File: src/rtl/multi_cycle_controller.sv
// Control FSM for a multi-cycle MIPS-subset datapath: sequences FETCH/DECODE/execute
// states and decodes the datapath control lines from State, OpCode, Funct and Zero.
module multi_cycle_controller (
    input  logic       clk,
    input  logic       reset,
    input  logic [5:0] OpCode,
    input  logic [5:0] Funct,
    input  logic       Zero,
    output logic       PCWrite,
    output logic       IorD,
    output logic       MemRead,
    output logic       MemWrite,
    output logic       IRWrite,
    output logic       RegWrite,
    output logic       ExtOp,
    output logic       LuiOp,
    output logic [1:0] MemtoReg,
    output logic [1:0] RegDst,
    output logic [1:0] ALUSrcA,
    output logic [1:0] ALUSrcB,
    output logic [1:0] PCSource,
    output logic [4:0] ALUConf,
    output logic       Sign,
    output logic [3:0] State
);

    typedef enum logic [3:0] {
        FETCH     = 4'd0,
        DECODE    = 4'd1,
        MEM_ADDR  = 4'd2,
        MEM_READ  = 4'd3,
        MEM_WB    = 4'd4,
        MEM_WRITE = 4'd5,
        EXEC      = 4'd6,
        ALU_WB    = 4'd7,
        BRANCH    = 4'd8,
        JUMP      = 4'd9
    } state_t;

    localparam logic [4:0] ALU_ADD = 5'd0, ALU_SUB = 5'd1, ALU_AND = 5'd2, ALU_OR = 5'd3,
                           ALU_XOR = 5'd4, ALU_NOR = 5'd5, ALU_SL = 5'd6, ALU_SR = 5'd7,
                           ALU_COMP = 5'd8;

    state_t state;
    logic   is_rtype;
    logic   pc_write, mem_read, mem_write, ir_write, reg_write;

    assign State    = state;
    assign is_rtype = (OpCode == 6'h00);

    // R-type functions that produce a register result
    function automatic logic funct_known(input logic [5:0] f);
        case (f)
            6'h00, 6'h02, 6'h03, 6'h20, 6'h21, 6'h22, 6'h23,
            6'h24, 6'h25, 6'h26, 6'h27, 6'h2A, 6'h2B: funct_known = 1'b1;
            default:                                   funct_known = 1'b0;
        endcase
    endfunction

    always_ff @(posedge clk or posedge reset) begin
        if (reset) begin
            state <= FETCH;
        end else begin
            case (state)
                FETCH:  state <= DECODE;
                DECODE: begin
                    case (OpCode)
                        6'h23, 6'h2B:                      state <= MEM_ADDR;
                        6'h00:                             state <= (Funct == 6'h08 || Funct == 6'h09) ? JUMP : EXEC;
                        6'h08, 6'h09, 6'h0C, 6'h0A, 6'h0B,
                        6'h0F:                             state <= EXEC;
                        6'h04:                             state <= BRANCH;
                        6'h02, 6'h03:                      state <= JUMP;
                        default:                           state <= FETCH;
                    endcase
                end
                MEM_ADDR: state <= (OpCode == 6'h2B) ? MEM_WRITE : MEM_READ;
                MEM_READ: state <= MEM_WB;
                EXEC:     state <= ALU_WB;
                default:  state <= FETCH;
            endcase
        end
    end

    always_comb begin
        pc_write  = 1'b0;
        mem_read  = 1'b0;
        mem_write = 1'b0;
        ir_write  = 1'b0;
        reg_write = 1'b0;
        IorD      = 1'b0;
        ExtOp     = 1'b0;
        LuiOp     = 1'b0;
        MemtoReg  = 2'd0;
        RegDst    = 2'd0;
        ALUSrcA   = 2'd0;
        ALUSrcB   = 2'd0;
        PCSource  = 2'd0;
        ALUConf   = ALU_ADD;
        Sign      = 1'b0;
        case (state)
            FETCH: begin
                mem_read = 1'b1;
                ir_write = 1'b1;
                pc_write = 1'b1;
                ALUSrcB  = 2'd1;
            end
            DECODE: begin
                ALUSrcB = 2'd3;
                ExtOp   = 1'b1;
            end
            MEM_ADDR: begin
                ALUSrcA = 2'd1;
                ALUSrcB = 2'd2;
                ExtOp   = 1'b1;
            end
            MEM_READ: begin
                mem_read = 1'b1;
                IorD     = 1'b1;
            end
            MEM_WB: begin
                reg_write = 1'b1;
                MemtoReg  = 2'd1;
            end
            MEM_WRITE: begin
                mem_write = 1'b1;
                IorD      = 1'b1;
            end
            EXEC: begin
                ALUSrcA = 2'd1;
                if (is_rtype) begin
                    case (Funct)
                        6'h22, 6'h23: ALUConf = ALU_SUB;
                        6'h24:        ALUConf = ALU_AND;
                        6'h25:        ALUConf = ALU_OR;
                        6'h26:        ALUConf = ALU_XOR;
                        6'h27:        ALUConf = ALU_NOR;
                        6'h2A:        begin ALUConf = ALU_COMP; Sign = 1'b1; end
                        6'h2B:        ALUConf = ALU_COMP;
                        6'h00:        begin ALUConf = ALU_SL; ALUSrcA = 2'd2; end
                        6'h02:        begin ALUConf = ALU_SR; ALUSrcA = 2'd2; end
                        6'h03:        begin ALUConf = ALU_SR; ALUSrcA = 2'd2; Sign = 1'b1; end
                        default:      ALUConf = ALU_ADD;
                    endcase
                end else begin
                    ALUSrcB = 2'd2;
                    case (OpCode)
                        6'h0C:   ALUConf = ALU_AND;
                        6'h0A:   begin ALUConf = ALU_COMP; Sign = 1'b1; ExtOp = 1'b1; end
                        6'h0B:   begin ALUConf = ALU_COMP; ExtOp = 1'b1; end
                        6'h0F:   LuiOp = 1'b1;
                        default: ExtOp = 1'b1;
                    endcase
                end
            end
            ALU_WB: begin
                RegDst    = is_rtype ? 2'd1 : 2'd0;
                reg_write = is_rtype ? funct_known(Funct) : 1'b1;
            end
            BRANCH: begin
                ALUSrcA  = 2'd1;
                ALUConf  = ALU_SUB;
                PCSource = 2'd1;
                pc_write = Zero;
            end
            JUMP: begin
                pc_write = 1'b1;
                if (is_rtype) begin
                    PCSource = 2'd3;
                    if (Funct == 6'h09) begin
                        reg_write = 1'b1;
                        RegDst    = 2'd1;
                        MemtoReg  = 2'd2;
                    end
                end else begin
                    PCSource = 2'd2;
                    if (OpCode == 6'h03) begin
                        reg_write = 1'b1;
                        RegDst    = 2'd2;
                        MemtoReg  = 2'd2;
                    end
                end
            end
            default: ;
        endcase
        // Reset suppresses every side effect immediately, independent of the clock
        PCWrite  = pc_write  & ~reset;
        MemRead  = mem_read  & ~reset;
        MemWrite = mem_write & ~reset;
        IRWrite  = ir_write  & ~reset;
        RegWrite = reg_write & ~reset;
    end

endmodule

File: config.mk
export PLATFORM = ihp-sg13g2
export DESIGN_NAME = multi_cycle_controller
export DESIGN_NICKNAME = d
export VERILOG_FILES = /design/src/rtl/multi_cycle_controller.sv
export SDC_FILE = /design/constraint.sdc
export NUM_CORES = 1
export LEC_CHECK = 0
export ABC_AREA = 1
export BUFFER_PORTS_ARGS = -buffer_cell sg13g2_buf_2
export CORE_AREA = 18 18 81 84
export DETAILED_ROUTE_END_ITERATION = 8
export DIE_AREA = 0 0 99 102
export SYNTH_ARGS = -nofsm -noshare
export SYNTH_HDL_FRONTEND = slang
export SYNTH_SLANG_ARGS = --single-unit
File: constraint.sdc
create_clock -name clk -period 1.41 [get_ports clk]
set_clock_uncertainty 0.1 [all_clocks]
set_input_delay 0.3525 -clock clk [delete_from_list [all_inputs] [get_ports clk]]
set_output_delay 0.3525 -clock clk [all_outputs]
set_load 0.02 [all_outputs]
File: ihp-sg13g2_excerpts/config.mk
# From ihp-sg13g2/config.mk (excerpt)
# A value set with ?= is a default, which the design's own settings replace.
export DONT_USE_CELLS += \
sg13g2_lgcp_1 \
sg13g2_sighold \
sg13g2_slgcp_1 \
sg13g2_dfrbp_2
export IO_PLACER_V ?= Metal2
export IO_PLACER_H ?= Metal3
export MIN_ROUTING_LAYER    ?= Metal2
export MAX_ROUTING_LAYER    ?= Metal5
File: ihp-sg13g2_excerpts/tech.lef
# From ihp-sg13g2/lef/sg13g2_tech.lef (excerpt)
LAYER Metal1
  TYPE ROUTING ;
  DIRECTION HORIZONTAL ;
  PITCH 0.42 ;
  WIDTH 0.16 ;
END Metal1
LAYER Metal2
  TYPE ROUTING ;
  DIRECTION VERTICAL ;
  PITCH 0.48 ;
  WIDTH 0.20 ;
END Metal2
LAYER Metal3
  TYPE ROUTING ;
  DIRECTION HORIZONTAL ;
  PITCH 0.42 ;
  WIDTH 0.20 ;
END Metal3
LAYER Metal4
  TYPE ROUTING ;
  DIRECTION VERTICAL ;
  PITCH 0.48 ;
  WIDTH 0.20 ;
END Metal4
LAYER Metal5
  TYPE ROUTING ;
  DIRECTION HORIZONTAL ;
  PITCH 0.42 ;
  WIDTH 0.20 ;
END Metal5
# From ihp-sg13g2/lef/sg13g2_stdcell.lef (excerpt)
SITE CoreSite
  CLASS CORE ;
  SIZE 0.48 BY 3.78 ;
END CoreSite
File: ihp-sg13g2_excerpts/setRC.tcl
# From ihp-sg13g2/setRC.tcl (excerpt)
# Resistance in kohm and capacitance in pF, per um of wire. Final timing uses extracted values instead.
set_layer_rc -layer Metal2 -resistance 2.53519E-03 -capacitance 1.69121E-04
set_layer_rc -layer Metal3 -resistance 1.54329E-03 -capacitance 1.82832E-04
set_layer_rc -layer Metal4 -resistance 6.31424E-04 -capacitance 1.66454E-04
set_layer_rc -layer Metal5 -resistance 6.84051E-04 -capacitance 8.57431E-05
set_wire_rc -signal -resistance 2.07259E-03 -capacitance 1.73072E-04
set_wire_rc -clock -resistance 2.48603E-03 -capacitance 1.44812E-04
File: ihp-sg13g2_excerpts/cells.lib
/* Excerpt of the cell library that the flow read, with its values unchanged. Cells: for some kinds
   of gate, the type with the most total area after synthesis of run 1. It also covers part of the
   worst setup path after layout of run 1. Delay tables are given for some arcs of that path. Of an
   arc's conditions, only those that set its delay on the path are kept. The other tables are
   samples, cut to their first index points. Everything else is left out. */
/* ihp-sg13g2/lib/sg13g2_stdcell_typ_1p20V_25C.lib */
library (sg13g2_stdcell_typ_1p20V_25C) {
  delay_model : table_lookup;
  capacitive_load_unit (1,pf);
  leakage_power_unit : "1pW";
  time_unit : "1ns";
  voltage_unit : "1V";
  nom_temperature : 25;
  nom_voltage : 1.2;
  operating_conditions (sg13g2_stdcell_typ_1p20V_25C) {
    process : 1;
    temperature : 25;
    voltage : 1.2;
  }
  power_lut_template (POWER_7x7ds1) {
    variable_1 : input_transition_time;
    variable_2 : total_output_net_capacitance;
  }
  lu_table_template (TIMING_DELAY_7x7ds1) {
    variable_1 : input_net_transition;
    variable_2 : total_output_net_capacitance;
  }
  power_lut_template (passive_POWER_7x1ds1) {
    variable_1 : input_transition_time;
  }
  cell (sg13g2_a21oi_1) {
    area : 9.072;
    cell_leakage_power : 114.477;
    pin (Y) {
      direction : "output";
      function : "!((A1*A2)+B1)";
    }
    pin (A1) {
      direction : "input";
      capacitance : 0.00301392;
    }
    pin (A2) {
      direction : "input";
      capacitance : 0.00304949;
    }
    pin (B1) {
      direction : "input";
      capacitance : 0.00287829;
    }
  }
  cell (sg13g2_buf_1) {
    area : 7.2576;
    pin (X) {
      direction : "output";
      function : "A";
      timing () {
        related_pin : "A";
        timing_sense : positive_unate;
        timing_type : combinational;
        cell_rise (TIMING_DELAY_7x7ds1) {
          index_1 ("0.0186, 0.0966, 0.174, 0.3294, 0.6408, 1.263, 2.5074");
          index_2 ("0.001, 0.0234, 0.039, 0.0648, 0.108, 0.18, 0.3");
          values ( \
            "0.0497009, 0.115315, 0.158891, 0.230819, 0.350969, 0.551218, 0.884669", \
            "0.0829743, 0.149228, 0.192875, 0.26469, 0.385024, 0.585176, 0.91895", \
            "0.103788, 0.170779, 0.214343, 0.286279, 0.406452, 0.606907, 0.940268", \
            "0.132908, 0.202704, 0.246186, 0.317797, 0.437829, 0.63809, 0.971759", \
            "0.172056, 0.249008, 0.292117, 0.363637, 0.483223, 0.683356, 1.01661", \
            "0.224761, 0.315172, 0.358203, 0.429152, 0.5489, 0.747993, 1.08054", \
            "0.295565, 0.406667, 0.45348, 0.525325, 0.64542, 0.845755, 1.1786" \
          );
        }
      }
    }
    pin (A) {
      direction : "input";
      capacitance : 0.00226339;
    }
  }
  cell (sg13g2_dfrbpq_1) {
    area : 48.9888;
    cell_leakage_power : 510.516;
    pin (Q) {
      direction : "output";
      function : "IQ";
    }
    pin (CLK) {
      direction : "input";
      capacitance : 0.00276968;
      internal_power () {
        rise_power (passive_POWER_7x1ds1) {
          index_1 ("0.0186, 0.0966");
          values ( \
            "0.0110468, 0.0106605" \
          );
        }
      }
    }
    pin (D) {
      direction : "input";
      capacitance : 0.00141962;
    }
    pin (RESET_B) {
      direction : "input";
      capacitance : 0.00508666;
    }
    ff (IQ,IQN) {
      clear : "RESET_B'";
      clocked_on : "CLK";
      next_state : "D";
    }
  }
  cell (sg13g2_inv_1) {
    area : 5.4432;
    cell_leakage_power : 63.0032;
    pin (Y) {
      direction : "output";
      function : "!(A)";
    }
    pin (A) {
      direction : "input";
      capacitance : 0.00286745;
    }
  }
  cell (sg13g2_nand2_1) {
    area : 7.2576;
    cell_leakage_power : 81.2456;
    pin (Y) {
      direction : "output";
      function : "!(A*B)";
      internal_power () {
        related_pin : "B";
        rise_power (POWER_7x7ds1) {
          index_1 ("0.0186, 0.0966");
          index_2 ("0.001, 0.0234, 0.039");
          values ( \
            "0.00191815, 0.00206323, 0.00203896", \
            "0.00176814, 0.00192937, 0.00193448" \
          );
        }
      }
    }
    pin (A) {
      direction : "input";
      capacitance : 0.00288593;
    }
    pin (B) {
      direction : "input";
      capacitance : 0.00297812;
    }
  }
  cell (sg13g2_nor2_1) {
    area : 7.2576;
    cell_leakage_power : 82.9235;
    pin (Y) {
      direction : "output";
      function : "!(A+B)";
    }
    pin (A) {
      direction : "input";
      capacitance : 0.00304068;
    }
    pin (B) {
      direction : "input";
      capacitance : 0.00291906;
    }
  }
  cell (sg13g2_nor2b_1) {
    area : 9.072;
    pin (Y) {
      direction : "output";
      function : "!(A+!B_N)";
      timing () {
        related_pin : "A";
        timing_sense : negative_unate;
        timing_type : combinational;
        cell_rise (TIMING_DELAY_7x7ds1) {
          index_1 ("0.0186, 0.0966, 0.174, 0.3294, 0.6408, 1.263, 2.5074");
          index_2 ("0.001, 0.0234, 0.039, 0.0648, 0.108, 0.18, 0.3");
          values ( \
            "0.035322, 0.168088, 0.258256, 0.406608, 0.655046, 1.06863, 1.75833", \
            "0.0582541, 0.20336, 0.293643, 0.442558, 0.691437, 1.1055, 1.79641", \
            "0.0706163, 0.236802, 0.328509, 0.477004, 0.725775, 1.13966, 1.83025", \
            "0.0874777, 0.29499, 0.396034, 0.549591, 0.798989, 1.21307, 1.90281", \
            "0.110197, 0.382883, 0.507566, 0.682776, 0.945476, 1.363, 2.05223", \
            "0.139934, 0.503086, 0.664438, 0.88547, 1.19399, 1.64713, 2.34657", \
            "0.178388, 0.659803, 0.878622, 1.17002, 1.56731, 2.11396, 2.89765" \
          );
        }
      }
    }
    pin (A) {
      direction : "input";
      capacitance : 0.00292348;
    }
    pin (B_N) {
      direction : "input";
      capacitance : 0.00226593;
    }
  }
  cell (sg13g2_o21ai_1) {
    area : 9.072;
    pin (Y) {
      direction : "output";
      function : "!((A1+A2)*B1)";
      timing () {
        related_pin : "B1";
        timing_sense : negative_unate;
        timing_type : combinational;
        when : "(!A1 * A2)";
        cell_rise (TIMING_DELAY_7x7ds1) {
          index_1 ("0.0186, 0.0966, 0.174, 0.3294, 0.6408, 1.263, 2.5074");
          index_2 ("0.001, 0.0234, 0.039, 0.0648, 0.108, 0.18, 0.3");
          values ( \
            "0.0262113, 0.103863, 0.156151, 0.242507, 0.386914, 0.627693, 1.0289", \
            "0.049992, 0.147256, 0.200681, 0.287231, 0.43188, 0.672791, 1.0747", \
            "0.0625123, 0.18345, 0.241251, 0.329751, 0.474512, 0.715363, 1.11694", \
            "0.0802571, 0.241576, 0.311932, 0.411152, 0.56194, 0.803997, 1.20556", \
            "0.103777, 0.328262, 0.421662, 0.547293, 0.722422, 0.979961, 1.38616", \
            "0.13537, 0.446501, 0.576663, 0.744918, 0.972709, 1.28196, 1.72688", \
            "0.176977, 0.604649, 0.788552, 1.02673, 1.33513, 1.7471, 2.29607" \
          );
        }
      }
    }
    pin (A1) {
      direction : "input";
      capacitance : 0.00337155;
    }
    pin (A2) {
      direction : "input";
      capacitance : 0.0033406;
    }
    pin (B1) {
      direction : "input";
      capacitance : 0.00320963;
    }
  }
}
* Use of the excerpt's cells after synthesis of run 1 *
cells by type
  cell              count  area of all instances (um^2)
  dfrbpq_1          4      196.0
  nand2_1           25     181.4
  nor2_1            17     123.4
  inv_1             18     98.0
  a21oi_1           6      54.4
  nor2b_1           6      54.4
  o21ai_1           6      54.4
  buf_1             1      7.3
  other types (16)  50     506.2
  all cells         133    1275.5

* Worst setup path after layout of run 1, arc by arc *
With extracted wires. A load is pins plus wire; the timer also models wire resistance, so a delay can differ from the table's value at that load.

start of the path
  kind = input-to-output
  arrival at the input port = 0.3525 ns

arc by arc
  cell      pins     transitions   wire delay to the input (ns)  input slew (ns)  fanout  load capacitance (pF)  arc delay (ns)
  buf_16    A to X   fall to fall  0.0003                        0.0005           2       0.0102                 0.0562
  nor2_2    A to Y   fall to rise  0.0001                        0.0173           4       0.0205                 0.0969
  buf_1     A to X   rise to rise  0.0004                        0.0987           2       0.0092                 0.1078
  nand3_1   A to Y   rise to fall  0.0002                        0.0481           2       0.0070                 0.0914
  nor2b_1   A to Y   fall to rise  0.0001                        0.0837           2       0.0065                 0.0898
  nand2b_1  B to Y   rise to fall  0.0000                        0.0800           1       0.0043                 0.0716
  o21ai_1   B1 to Y  fall to rise  0.0000                        0.0442           1       0.0037                 0.0441
  nand2_1   A to Y   rise to fall  0.0000                        0.0776           1       0.0048                 0.0656
  nand2_1   A to Y   fall to rise  0.0001                        0.0482           1       0.0038                 0.0396
  buf_2     A to X   rise to rise  0.0000                        0.0394           1       0.0221                 0.0984

at the end point
  arrival = 1.1152 ns
  required time = 0.9575 ns
  path slack = -0.1576 ns

==> summary.md, run 1 <==
| Metric | Value |
|---|---|
| CTS tree | built |
| Post-synth top area share | 15.4% |
| Share of post-route cells with drive strength above 1 | 35.9% |
| Highest clock rate | 638 MHz |
| Worst Path Arrival | 1.12 ns |
| Psw | between 400 and 500 uW |
| Setup WS post-layout | -0.158 ns |
| Max-fanout violation count | 0 |
| Max FFs per register | 4 |
| # setup viols final | 14 |
| FF+latch count, synth | 4 |
| Chip height | about 100 microns |
| Finished layout cell area | 2200 sq um |
| Syn avg cell area | 9.59 sq um |
| Site row count | 17 |
| First drt pass iteration count | 4 |
| Compound-Gate Fraction of Synth Area | around a tenth |
| Global routing's busiest layer | Metal2 |
| DPL Wire Length | roughly 3400 microns |
| Layout fillers | roughly 270 |
| Tcrit/Tclk final | 111% |
| Static leakage | 0.123 uW |
| Vias in the first global route | 1087 |
| Syn Nets | approximately 150 |
| Critical path peak fanout | 4 |
| Area of the multi-input gates | 980 sq um |
| Largest cells by area after synthesis | dfrbpq_1 15%, nand2_1 14%, nand3_1 13% |
| Antenna Cells | 0 |
| Clock buffer depth | 2 |
| H-tree depth | 1 |
| Gate power share | 64.6% |
| Netlist cell types | 24 |
| Setup TNS | -1.42 ns |
| VDD IR max | about 0.0031 V |
| Post-Syn Area | 1280 sq um |
| CTS Hold Bufs | 0 |
| Final min period | 1.57 ns |
| RSZ-0062 raised after global routing | true |
| Worst Setup End Kind | output port |
| Total wire length | 4190 microns |
| Largest net degree at the start of global routing | 7 |
| Startpoint types | input port |
| Post-Synthesis Cells | roughly 130 |
| Clock Power Share | under 10% |
| Synth Flop Type | dfrbpq_1 |
| CTS Buf Count | 3 |
| IO Pins | 43 |
| WS Path Type | in -> out |
| Worst-Margin Slew | approximately 0.20 ns |
| Main combinational cell family by area after synthesis | simple AND/OR/NAND/NOR gates |
| Die width | ~99 microns |
| Vias | 1135 |
| Port Buffer Count | 41 |
| Final hold vios | 0 |
| Metal4 usage | 0% |
| DP Cell Count | 211 |
| P per Cell Area | 409 nW/um^2 |
| Wire per inst | about 19 microns |
| DR iter-0 viols | 83 |
| Post-layout nets | 237 |
| Metal4 wire length | around 230 microns |
| Core Box Area | around 4000 sq um |
| Antenna Nets Post-Route | 0 |
| Cell taking the most area after synthesis | dfrbpq_1 |
| Failing checks | setup timing |
| Post-synthesis mux area share | 0% |
| Tap cells | 0 |
| P_int | 484 uW |
| Global router's overall resource usage | between 5 and 6% |
| Initial antenna violation count | 0 |
| Max-capacitance violation count | 0 |
| Die ar. | 10100 sq um |
| Clock Root Buffer | buf_2 |
| GP Congestion | about 0.54 |
| DRC errors left | 0 |
| Worst endpoint required time | 0.96 ns |
| Final core occ | a little over half |
| First-pass GRT wire length | 6540 microns |
| Layout Area Growth over Synthesis | 72.5% |
| XOR/XNOR share of the synthesized area | 0% |
| Vias per cell | just over 5 |
| Flop pwr share | 27.6% |
| Sequential cell area | 200 sq um |
| Synth warn | 1 |
| Post-synthesis simple-gate area fraction | 62.7% |
| Status | finished, violations left |
| Worst-Skew Late Latency | ~0.14 ns |
| CTS clk-pin slew, worst paths | approximately 0.030 ns |
| Initial Util | 31.8% |
| Slew Limit Fails | 0 |
| Post-synthesis sequential area ratio | 15.4% |
| Routed length on Metal3 | 1620 microns |
| Hold/Removal Path Class | reg -> reg |
| Fin cells | 220 |
| Placed Instance Area | 1930 sq um |
| Total gr overflow | 0 |
| Metal2 usage | 15.8% |
| Rel. slew slack | 91.9% |
| WL Metal2 | 2340 microns |
| GRT Metal3 Usage | slightly below 8% |
| TritonCTS Sinks | 4 |
| Net Sw Frac | 46.2% |
## cells by family (layout without fill, tap and decap cells)
| logic type | Yosys count | after routing |
|---|---|---|
| compound gates | 13 | 13 |
| flops | 4 | 4 |
| buf+inv | 23 | 110 |
| simple gates | 92 | 92 |
| other cells | 1 | 1 |
## synth_stat cells (2+ instances only)
master,instances
nor3_1,4
inv_4,2
nand2b_1,6
nand3_1,18
o21ai_1,6
nand2_2,3
nand3b_1,2
nand2_1,25
a21oi_1,6
dfrbpq_1,4
nor2b_1,6
nor2_1,17
inv_1,18
nor2_2,5
and2_1,2
## area by class of cell
type	count	share of cell area, %
inverters	21	5.94
flip-flops and latches	4	9.07
multi-input cells	105	44.5
tie cells	1	0.330
repair buffers	86	38.9
clock buffers	3	1.24
## power groups by stage
stage	Combinational [uW]	Clock (uW)	Sequential, uW
after floorplan	297	0	256
after global placement	530	0	239
after detailed placement	544	0	239
after CTS	566	71.3	238
after global routing	638	81.9	253
final	581	70.0	248
## per-layer routing
metal   vias to the layer above  part of all wire, %
Metal5                        -                    0
Metal4                        0                  5.5
Metal1                      604                    -
Metal3                       42                   39
Metal2                      489                   56
## through the flow
step                setup WS [ns]  total power [uW]  hold WS (ns)
floorplan                 0.00427               552         0.366
global placement           -0.133               769         0.335
detailed placement         -0.165               783         0.348
CTS                        -0.134               875         0.348
global route               -0.256               973         0.357
finish                     -0.158               899         0.325
## worst max-delay path: stages
cell and delay (ns):
buf_16 0.06, nor2_2 0.10, buf_1 0.11, nand3_1 0.09
nor2b_1 0.09, nand2b_1 0.07, o21ai_1 0.04, nand2_1 0.07
nand2_1 0.04, buf_2 0.10
## cells in the final DEF (no fill, tap or decap), types with 2 or more instances in the layout
master	count
a21oi_1	5
and2_1	2
buf_1	41
buf_16	2
buf_2	40
buf_8	5
dfrbpq_1	2
dfrbpq_2	2
inv_1	16
inv_2	3
inv_4	2
nand2_1	19
nand2_2	9
nand2b_1	6
nand3_1	18
nand3b_1	2
nor2_1	11
nor2_2	11
nor2b_1	6
nor3_1	3
o21ai_1	6
## timing repair
item                       CTS  global route
cloned                       0             0
pin swaps                   10             4
setup buffers                3             3
setup endpoints to repair   16            19
gates resized for setup     16            11
## worst paths after layout
kind,slack [ns],to,from,depth (start not counted)
setup / recovery,-0.16,Sign,OpCode[5],10
hold / removal,0.32,State[0]$_DFF_PP0_,State[1]$_DFF_PP0_,2
setup reg to reg,0.34,State[1]$_DFF_PP0_,State[2]$_DFF_PP0_,7
hold reg to reg,0.32,State[0]$_DFF_PP0_,State[1]$_DFF_PP0_,2
max in group asynchronous,0.69,State[2]$_DFF_PP0_,reset,3
min in group asynchronous,0.49,State[0]$_DFF_PP0_,reset,3
Power figures use the tool's default switching activity.
==> run 2: changes to the inputs <==
--- a/config.mk
+++ b/config.mk
@@ -5,11 +5,10 @@
 export SDC_FILE = /design/constraint.sdc
 export NUM_CORES = 1
 export LEC_CHECK = 0
-export ABC_AREA = 1
-export BUFFER_PORTS_ARGS = -buffer_cell sg13g2_buf_2
 export CORE_AREA = 18 18 81 84
 export DETAILED_ROUTE_END_ITERATION = 8
 export DIE_AREA = 0 0 99 102
+export DONT_BUFFER_PORTS = 1
 export SYNTH_ARGS = -nofsm -noshare
 export SYNTH_HDL_FRONTEND = slang
 export SYNTH_SLANG_ARGS = --single-unit
==> run 2 against run 1 <==
The flow still finishes with violations (setup timing). Combinational power grew 47%. Global-route usage rose by 0.86 points. Maximum frequency rose by 1.0%. Power up 32%. Clock-buffer cell count is 1 higher. Non-clock buffer count shrank 26. First-iteration DRC count up 20%. Flip-flop and latch count stayed put. Worst setup slack gained 0.016 ns. Synthesized area increased by 18%. Register-to-register slack got worse by 0.11 ns. Largest cell class unchanged.
==> summary.md, run 2 <==
| Metric | Value |
|---|---|
| Rel. slew slack | 90.6% (-1.3 points) |
| Reg-to-Reg End | State[1]$_DFF_PP0_ |
| Max-fanout violation count | 0 (unchanged) |
| Startpoint types | input port |
| Most common cell after layout, fill and taps aside | buf_1 |
| Reg-to-Reg Start | State[2]$_DFF_PP0_ |
| Vias per cell | 6.20 (+20%) |
| CTS Buf Count | 3 (unchanged) |
| Layout Area Growth over Synthesis | 46.3% |
| Hold path depth | 2 (unchanged) |
| Vias | 1172 (+3.3%) |
| Site row count | 17 (unchanged) |
| Die ar. | 10100 sq um (unchanged) |
| Most common cell in the netlist | nor2_1 |
| Largest cells by area after synthesis | dfrbpq_1 13%, o21ai_1 8.4%, nor2_1 8.2% |
| Netlist cell types | 34 (+42%) |
| Die width | 99 microns (unchanged) |
| Antenna Cells | 0 (unchanged) |
| Most frequent cells in the layout | 31 x buf_1, 20 x buf_2, 14 x o21ai_1 |
| CTS clk-pin slew, worst paths | 0.03 ns (about the same) |
| Global router's overall resource usage | 6.56% (+0.86 points) |
| WS Path Type | in -> out |
| DPL Wire Length | 3820 microns (+12%) |
| Synth top cells by count | 17 x nor2_1, 14 x o21ai_1, 13 x nand2_1 |
| Core Box Area | 4010 sq um (unchanged) |
| Final min period | 1.55 ns (-0.0158 ns) |
| Vias in the first global route | 1071 (-1.5%) |
| Worst hold endpoint | State[3]$_DFF_PP0_ |
| P per Cell Area | 536 nW/um^2 (+31%) |
| Syn avg cell area | 11.4 sq um (+19%) |
| CP max-delay cell | or4_1 |
| Chip height | 102 microns (unchanged) |
| Hold Path Origin | OpCode[3] |
| GP Congestion | 0.540 (-0.11%) |
| Post-Syn Area | 1510 sq um (+18%) |
| Syn Nets | 147 (-0.68%) |
| Static leakage | 0.125 uW (+1.2%) |
| Worst-Skew Late Latency | 0.14 ns (about the same) |
| Worst Setup End Kind | output port |
| Failing checks | setup timing |
| Max-capacitance violation count | 0 (unchanged) |
| Cell taking the most area after synthesis | dfrbpq_1 |
| Initial Util | 37.7% (+5.9 points) |
| Antenna Nets Post-Route | 0 (unchanged) |
| Post-Synthesis Cells | 132 (-0.75%) |
| Final hold vios | 0 (unchanged) |
| Post-layout nets | 205 (-14%) |
| RSZ-0062 raised after global routing | true |
| Largest net degree at the start of global routing | 10 (+3) |
| Delay-heaviest family, CP | simple AND/OR/NAND/NOR gates |
| Total power | 1190 uW (+32%) |
| IO Pins | 43 (unchanged) |
| Worst endpoint required time | 0.96 ns (about the same) |
| DR iter-0 viols | 100 (+20%) |
| FF+latch count, synth | 4 (unchanged) |
| VDD IR max | 0.00575 V (+85%) |
| Final core occ | 55.2% (+0.27 points) |
| Port Buffer Count | 0 (-100%) |
| Critical path peak fanout | 4 (unchanged) |
| Metal2 usage | 17.4% (+1.6 points) |
| Tap cells | 0 (unchanged) |
| Post-synthesis sequential area ratio | 13.0% (-2.4 points) |
| Global routing's busiest layer | Metal2 |
| Crit-path cells | or4_1 > nor2_2 > nand4_1 > o21ai_1 > buf_2 |
| First-pass GRT wire length | 7300 microns (+12%) |
| Worst Path Arrival | 1.10 ns (-0.02 ns) |
| Post-synth top area share | 13.0% (-2.4 points) |
| Hold_ws | 0.242 ns (-0.0828 ns) |
| Max stage delay on crit path | 0.23 ns (+0.12 ns) |
| First drt pass iteration count | 4 (unchanged) |
| Initial antenna violation count | 0 (unchanged) |
| Status | finished, violations left |
| Clock Root Buffer | buf_2 |
| Total gr overflow | 0 (unchanged) |
| Clock buffer depth | 2 (unchanged) |
| Total wire length | 4940 microns (+18%) |
| Buf/Inv on CP | 1 (-2) |
| Wire per inst | 26.1 microns (+37%) |
| Slew Limit Fails | 0 (unchanged) |
| TritonCTS Sinks | 4 (unchanged) |
| DRC errors left | 0 (unchanged) |
| # setup viols final | 10 (-4) |
| Worst R2R Path Depth | 7 (unchanged) |
| Hold/Removal Path Class | in -> reg |
| H-tree depth | 1 (unchanged) |
| Metal4 usage | 0.376% (+0.38 points) |
| Synth Flop Type | dfrbpq_1 |
| Tcrit/Tclk final | 110% (-1.1 points) |
| Synth warn | 1 (unchanged) |
| CTS tree | built |
| Max FFs per register | 4 (unchanged) |
| Worst-Margin Slew | 0.235 ns (+0.0319 ns) |
| Highest clock rate | 644 MHz (+1.0%) |
| Setup WS post-layout | -0.142 ns (+0.0158 ns) |
| Flop-to-flop setup slack | 0.23 ns (-0.11 ns) |
| GRT Metal3 Usage | 9.33% (+1.5 points) |
| Share of post-route cells with drive strength above 1 | 38.6% (+2.7 points) |
run 2: worst reg2reg max path: cells and delay by family (launching register included):
family,cells,stage delay (ns)
compound gates,2,0.16
buf+inv,3,0.24
flops,1,0.21
simple gates,2,0.34
run 2: power breakdown:
part | switching (uW) | internal (uW)
sequential | 38.2 | 210
clock | 33.2 | 49.5
combinational | 422 | 433
run 2: cell type report:
type / count / area [sq um]
inverters: 6 / 47.2
flip-flops and latches: 4 / 203
clock buffers: 4 / 34.5
fillers: 248 / 1800
repair buffers: 60 / 682
tie cells: 1 / 7.26
multi-input cells: 114 / 1240
run 2: stage by stage:
step           TNS [ns]  std cells  instance area (sq um)  setup WS (ns)
2_1_floorplan    -0.347        132                   1610         -0.107
3_3_place_gp     -0.423        170                   1750         -0.105
3_5_place_dp     -0.628        170                   1750         -0.121
4_1_cts          -0.610        181                   1900         -0.117
5_1_grt           -1.47        189                   2210         -0.191
6_report         -0.743        189                   2210         -0.142
run 2: logic make-up (layout without fill, tap and decap cells):
kind of cell | Yosys count | in the layout | share of synthesized area [%]
simple gates | 85 | 85 | 53.8
buf+inv | 13 | 70 | 13.1
other cells | 1 | 1 | 0.480
compound gates | 26 | 26 | 16.8
xor+xnor | 3 | 3 | 2.88
flops | 4 | 4 | 13.0
run 2: metal layers:
layer / share of wire [%] / vias to the layer above / routed length, microns
Metal5: 0 / - / 0
Metal4: 6.6 / 0 / 325
Metal3: 42 / 50 / 2060
Metal2: 52 / 538 / 2560
Metal1: - / 584 / -
run 2: repair_timing:
| item | in CTS | in global routing |
|---|---|---|
| hold endpoints to repair | 0 | 0 |
| setup buffers | 7 | 9 |
| setup endpoints to repair | 14 | 17 |
| resized for setup | 15 | 35 |
| pin swaps | 9 | 24 |
| hold buffers | 0 | 0 |
run 2: worst max path at each step:
stage | from | endpoint | slack (ns) | depth (start not counted)
floorplan | OpCode[1] | Sign | -0.11 | 5
global placement | OpCode[4] | Sign | -0.11 | 6
detailed placement | OpCode[4] | Sign | -0.12 | 5
CTS | OpCode[4] | Sign | -0.12 | 6
global route | State[3]$_DFF_PP0_ | Sign | -0.19 | 6
finish | OpCode[4] | Sign | -0.14 | 5
==> run 3: changes to the inputs <==
--- a/config.mk
+++ b/config.mk
@@ -5,6 +5,7 @@
 export SDC_FILE = /design/constraint.sdc
 export NUM_CORES = 1
 export LEC_CHECK = 0
+export ABC_AREA = 1
 export CORE_AREA = 18 18 81 84
 export DETAILED_ROUTE_END_ITERATION = 8
 export DIE_AREA = 0 0 99 102
==> run 3 against run 2 <==
The run still ends with setup timing unresolved. Utilization decreased by 10 points. Sequential share of layout area is 2.1 points higher. Hold slack gained 0.0040 ns. Sequential power hardly changed. Clock-buffer cell count is 1 lower. Maximum frequency is 4.7% higher. Routed wire length shrank 20%. Cell count decreased by 2.1%. Register-to-register slack better by 0.17 ns. Flip-flop and latch count stayed put. Global-route usage is 1.0 points lower. Cell area down 19%.
==> summary.md, run 3 (synthesis results as in run 1) <==
| Metric | Value |
|---|---|
| Status | finished, violations left |
| Failing checks | setup timing |
| Port Buffer Count | 0 (unchanged) |
| GP Congestion | 0.590 (+9.2%) |
| Slew Limit Fails | 0 (unchanged) |
| CTS Hold Bufs | 0 (unchanged) |
| IO Pins | 43 (unchanged) |
| Initial antenna violation count | 0 (unchanged) |
| Layout Area Growth over Synthesis | 41.1% |
| VDD IR max | 0.00123 V (-79%) |
| Max-capacitance violation count | 0 (unchanged) |
| Antenna Nets Post-Route | 0 (unchanged) |
| WS Path Type | in -> out |
| Worst endpoint required time | 0.96 ns (about the same) |
| Routed length on Metal3 | 1600 microns (-22%) |
| Final min period | 1.48 ns (-0.0696 ns) |
| Most frequent cells in the layout | 41 x buf_1, 18 x nand3_1, 17 x nand2_1 |
| Die width | 99 microns (unchanged) |
| DPL Wire Length | 3260 microns (-15%) |
| Final hold vios | 0 (unchanged) |
| Vias in the first global route | 984 (-8.1%) |
| Worst Setup End Kind | output port |
| Share of post-route cells with drive strength above 1 | 27.6% (-11 points) |
| Total power | 838 uW (-29%) |
| Layout fillers | 270 (+8.9%) |
| WL Metal2 | 2140 microns (-16%) |
| Global router's overall resource usage | 5.55% (-1.0 points) |
| Tap cells | 0 (unchanged) |
| First-pass GRT wire length | 6260 microns (-14%) |
| Initial Util | 31.8% (-5.9 points) |
| Flop-to-flop setup slack | 0.40 ns (+0.17 ns) |
| Most common cell after layout, fill and taps aside | buf_1 |
| Die ar. | 10100 sq um (unchanged) |
| Critical path peak fanout | 5 (+1) |
| First drt pass iteration count | 4 (unchanged) |
| Rel. slew slack | 89.1% (-1.5 points) |
| Tcrit/Tclk final | 105% (-4.9 points) |
| Max FFs per register | 4 (unchanged) |
| Antenna Cells | 0 (unchanged) |
| Finished layout cell area | 1800 sq um (-19%) |
| Worst Path Arrival | 1.03 ns (-0.07 ns) |
| Vias | 1040 (-11%) |
| DRC errors left | 0 (unchanged) |
| Site row count | 17 (unchanged) |
| Clock Root Buffer | buf_2 |
| DR iter-0 viols | 74 (-26%) |
| CTS tree | built |
| Chip height | 102 microns (unchanged) |
| Hold_ws | 0.246 ns (+0.00404 ns) |
| Wire per inst | 21.4 microns (-18%) |
| Total gr overflow | 0 (unchanged) |
| Worst-Skew Late Latency | 0.14 ns (about the same) |
| RSZ-0062 raised after global routing | true |
| Post-layout nets | 202 (-1.5%) |
| Final core occ | 44.9% (-10 points) |
| P per Cell Area | 466 nW/um^2 (-13%) |
| Largest net degree at the start of global routing | 7 (-3) |
| Clock buffer depth | 2 (unchanged) |
| Hold/Removal Path Class | in -> reg |
| CTS clk-pin slew, worst paths | 0.03 ns (about the same) |
| Placed Instance Area | 1540 sq um (-12%) |
| Total wire length | 3950 microns (-20%) |
| CTS Buf Count | 3 (unchanged) |
| TritonCTS Sinks | 4 (unchanged) |
| H-tree depth | 1 (unchanged) |
| Setup WS post-layout | -0.0722 ns (+0.0696 ns) |
| Startpoint types | input port |
| Static leakage | 0.145 uW (+16%) |
| Vias per cell | 5.62 (-9.3%) |
| # setup viols final | 10 (unchanged) |
| Metal4 wire length | 211 microns (-35%) |
| Highest clock rate | 675 MHz (+4.7%) |
| Max-fanout violation count | 0 (unchanged) |
| Worst-Margin Slew | 0.272 ns (+0.0369 ns) |
| Core Box Area | 4010 sq um (unchanged) |
run 3: path summary, 6_finish.rpt:
path / startpoint / endpoint / cells after the start
max: OpCode[3] / RegDst[0] / 8
max in group asynchronous: reset / State[2]$_DFF_PP0_ / 1
min reg2reg: State[1]$_DFF_PP0_ / State[0]$_DFF_PP0_ / 2
min in group asynchronous: reset / State[0]$_DFF_PP0_ / 1
max reg2reg: State[1]$_DFF_PP0_ / State[2]$_DFF_PP0_ / 6
min: OpCode[3] / State[3]$_DFF_PP0_ / 2
run 3: critical path, stage by stage:
cell,delay [ns]
nor2_2,0.06
buf_2,0.09
nand3_1,0.10
nor2b_1,0.08
nand2_1,0.08
buf_1,0.10
o21ai_1,0.04
buf_2,0.12
run 3: power by group:
part	internal (uW)	total, uW	switching, uW
sequential	213	251	37.3
clock	41.5	70.4	28.8
combinational	181	517	336
total	435	838	402
run 3: per-stage QoR:
stage	instances	setup WS, ns	setup TNS (ns)
after detailed placement	166	-0.0592	-0.267
after CTS	181	-0.0390	-0.152
final	185	-0.0722	-0.339
after global routing	185	-0.127	-1.25
after floorplan	133	0.00427	0
after global placement	166	-0.0532	-0.212
run 3: final cells by class:
cell class              instances  area [sq um]  share of cell area (%)
inverters                      21           134                    7.46
repair buffers                 51           434                    24.1
tie cells                       1          7.26                   0.403
multi-input cells             105           994                    55.2
clock buffers                   3          27.2                    1.51
flip-flops and latches          4           203                    11.3
run 3: routing by layer:
| layer | global-route usage (%) | part of all wire, % |
|---|---|---|
| Metal2 | 15.4 | 54 |
| Metal3 | 7.51 | 40 |
| Metal4 | 0.0940 | 5.3 |
| Metal5 | 0 | 0.051 |
run 3: repair_timing:
action / 4_1_cts / 5_1_grt
endpoints found under the hold margin: 0 / 0
setup buffers: 12 / 5
pin swaps: 9 / 10
setup endpoints to repair: 13 / 17
resized for setup: 17 / 11
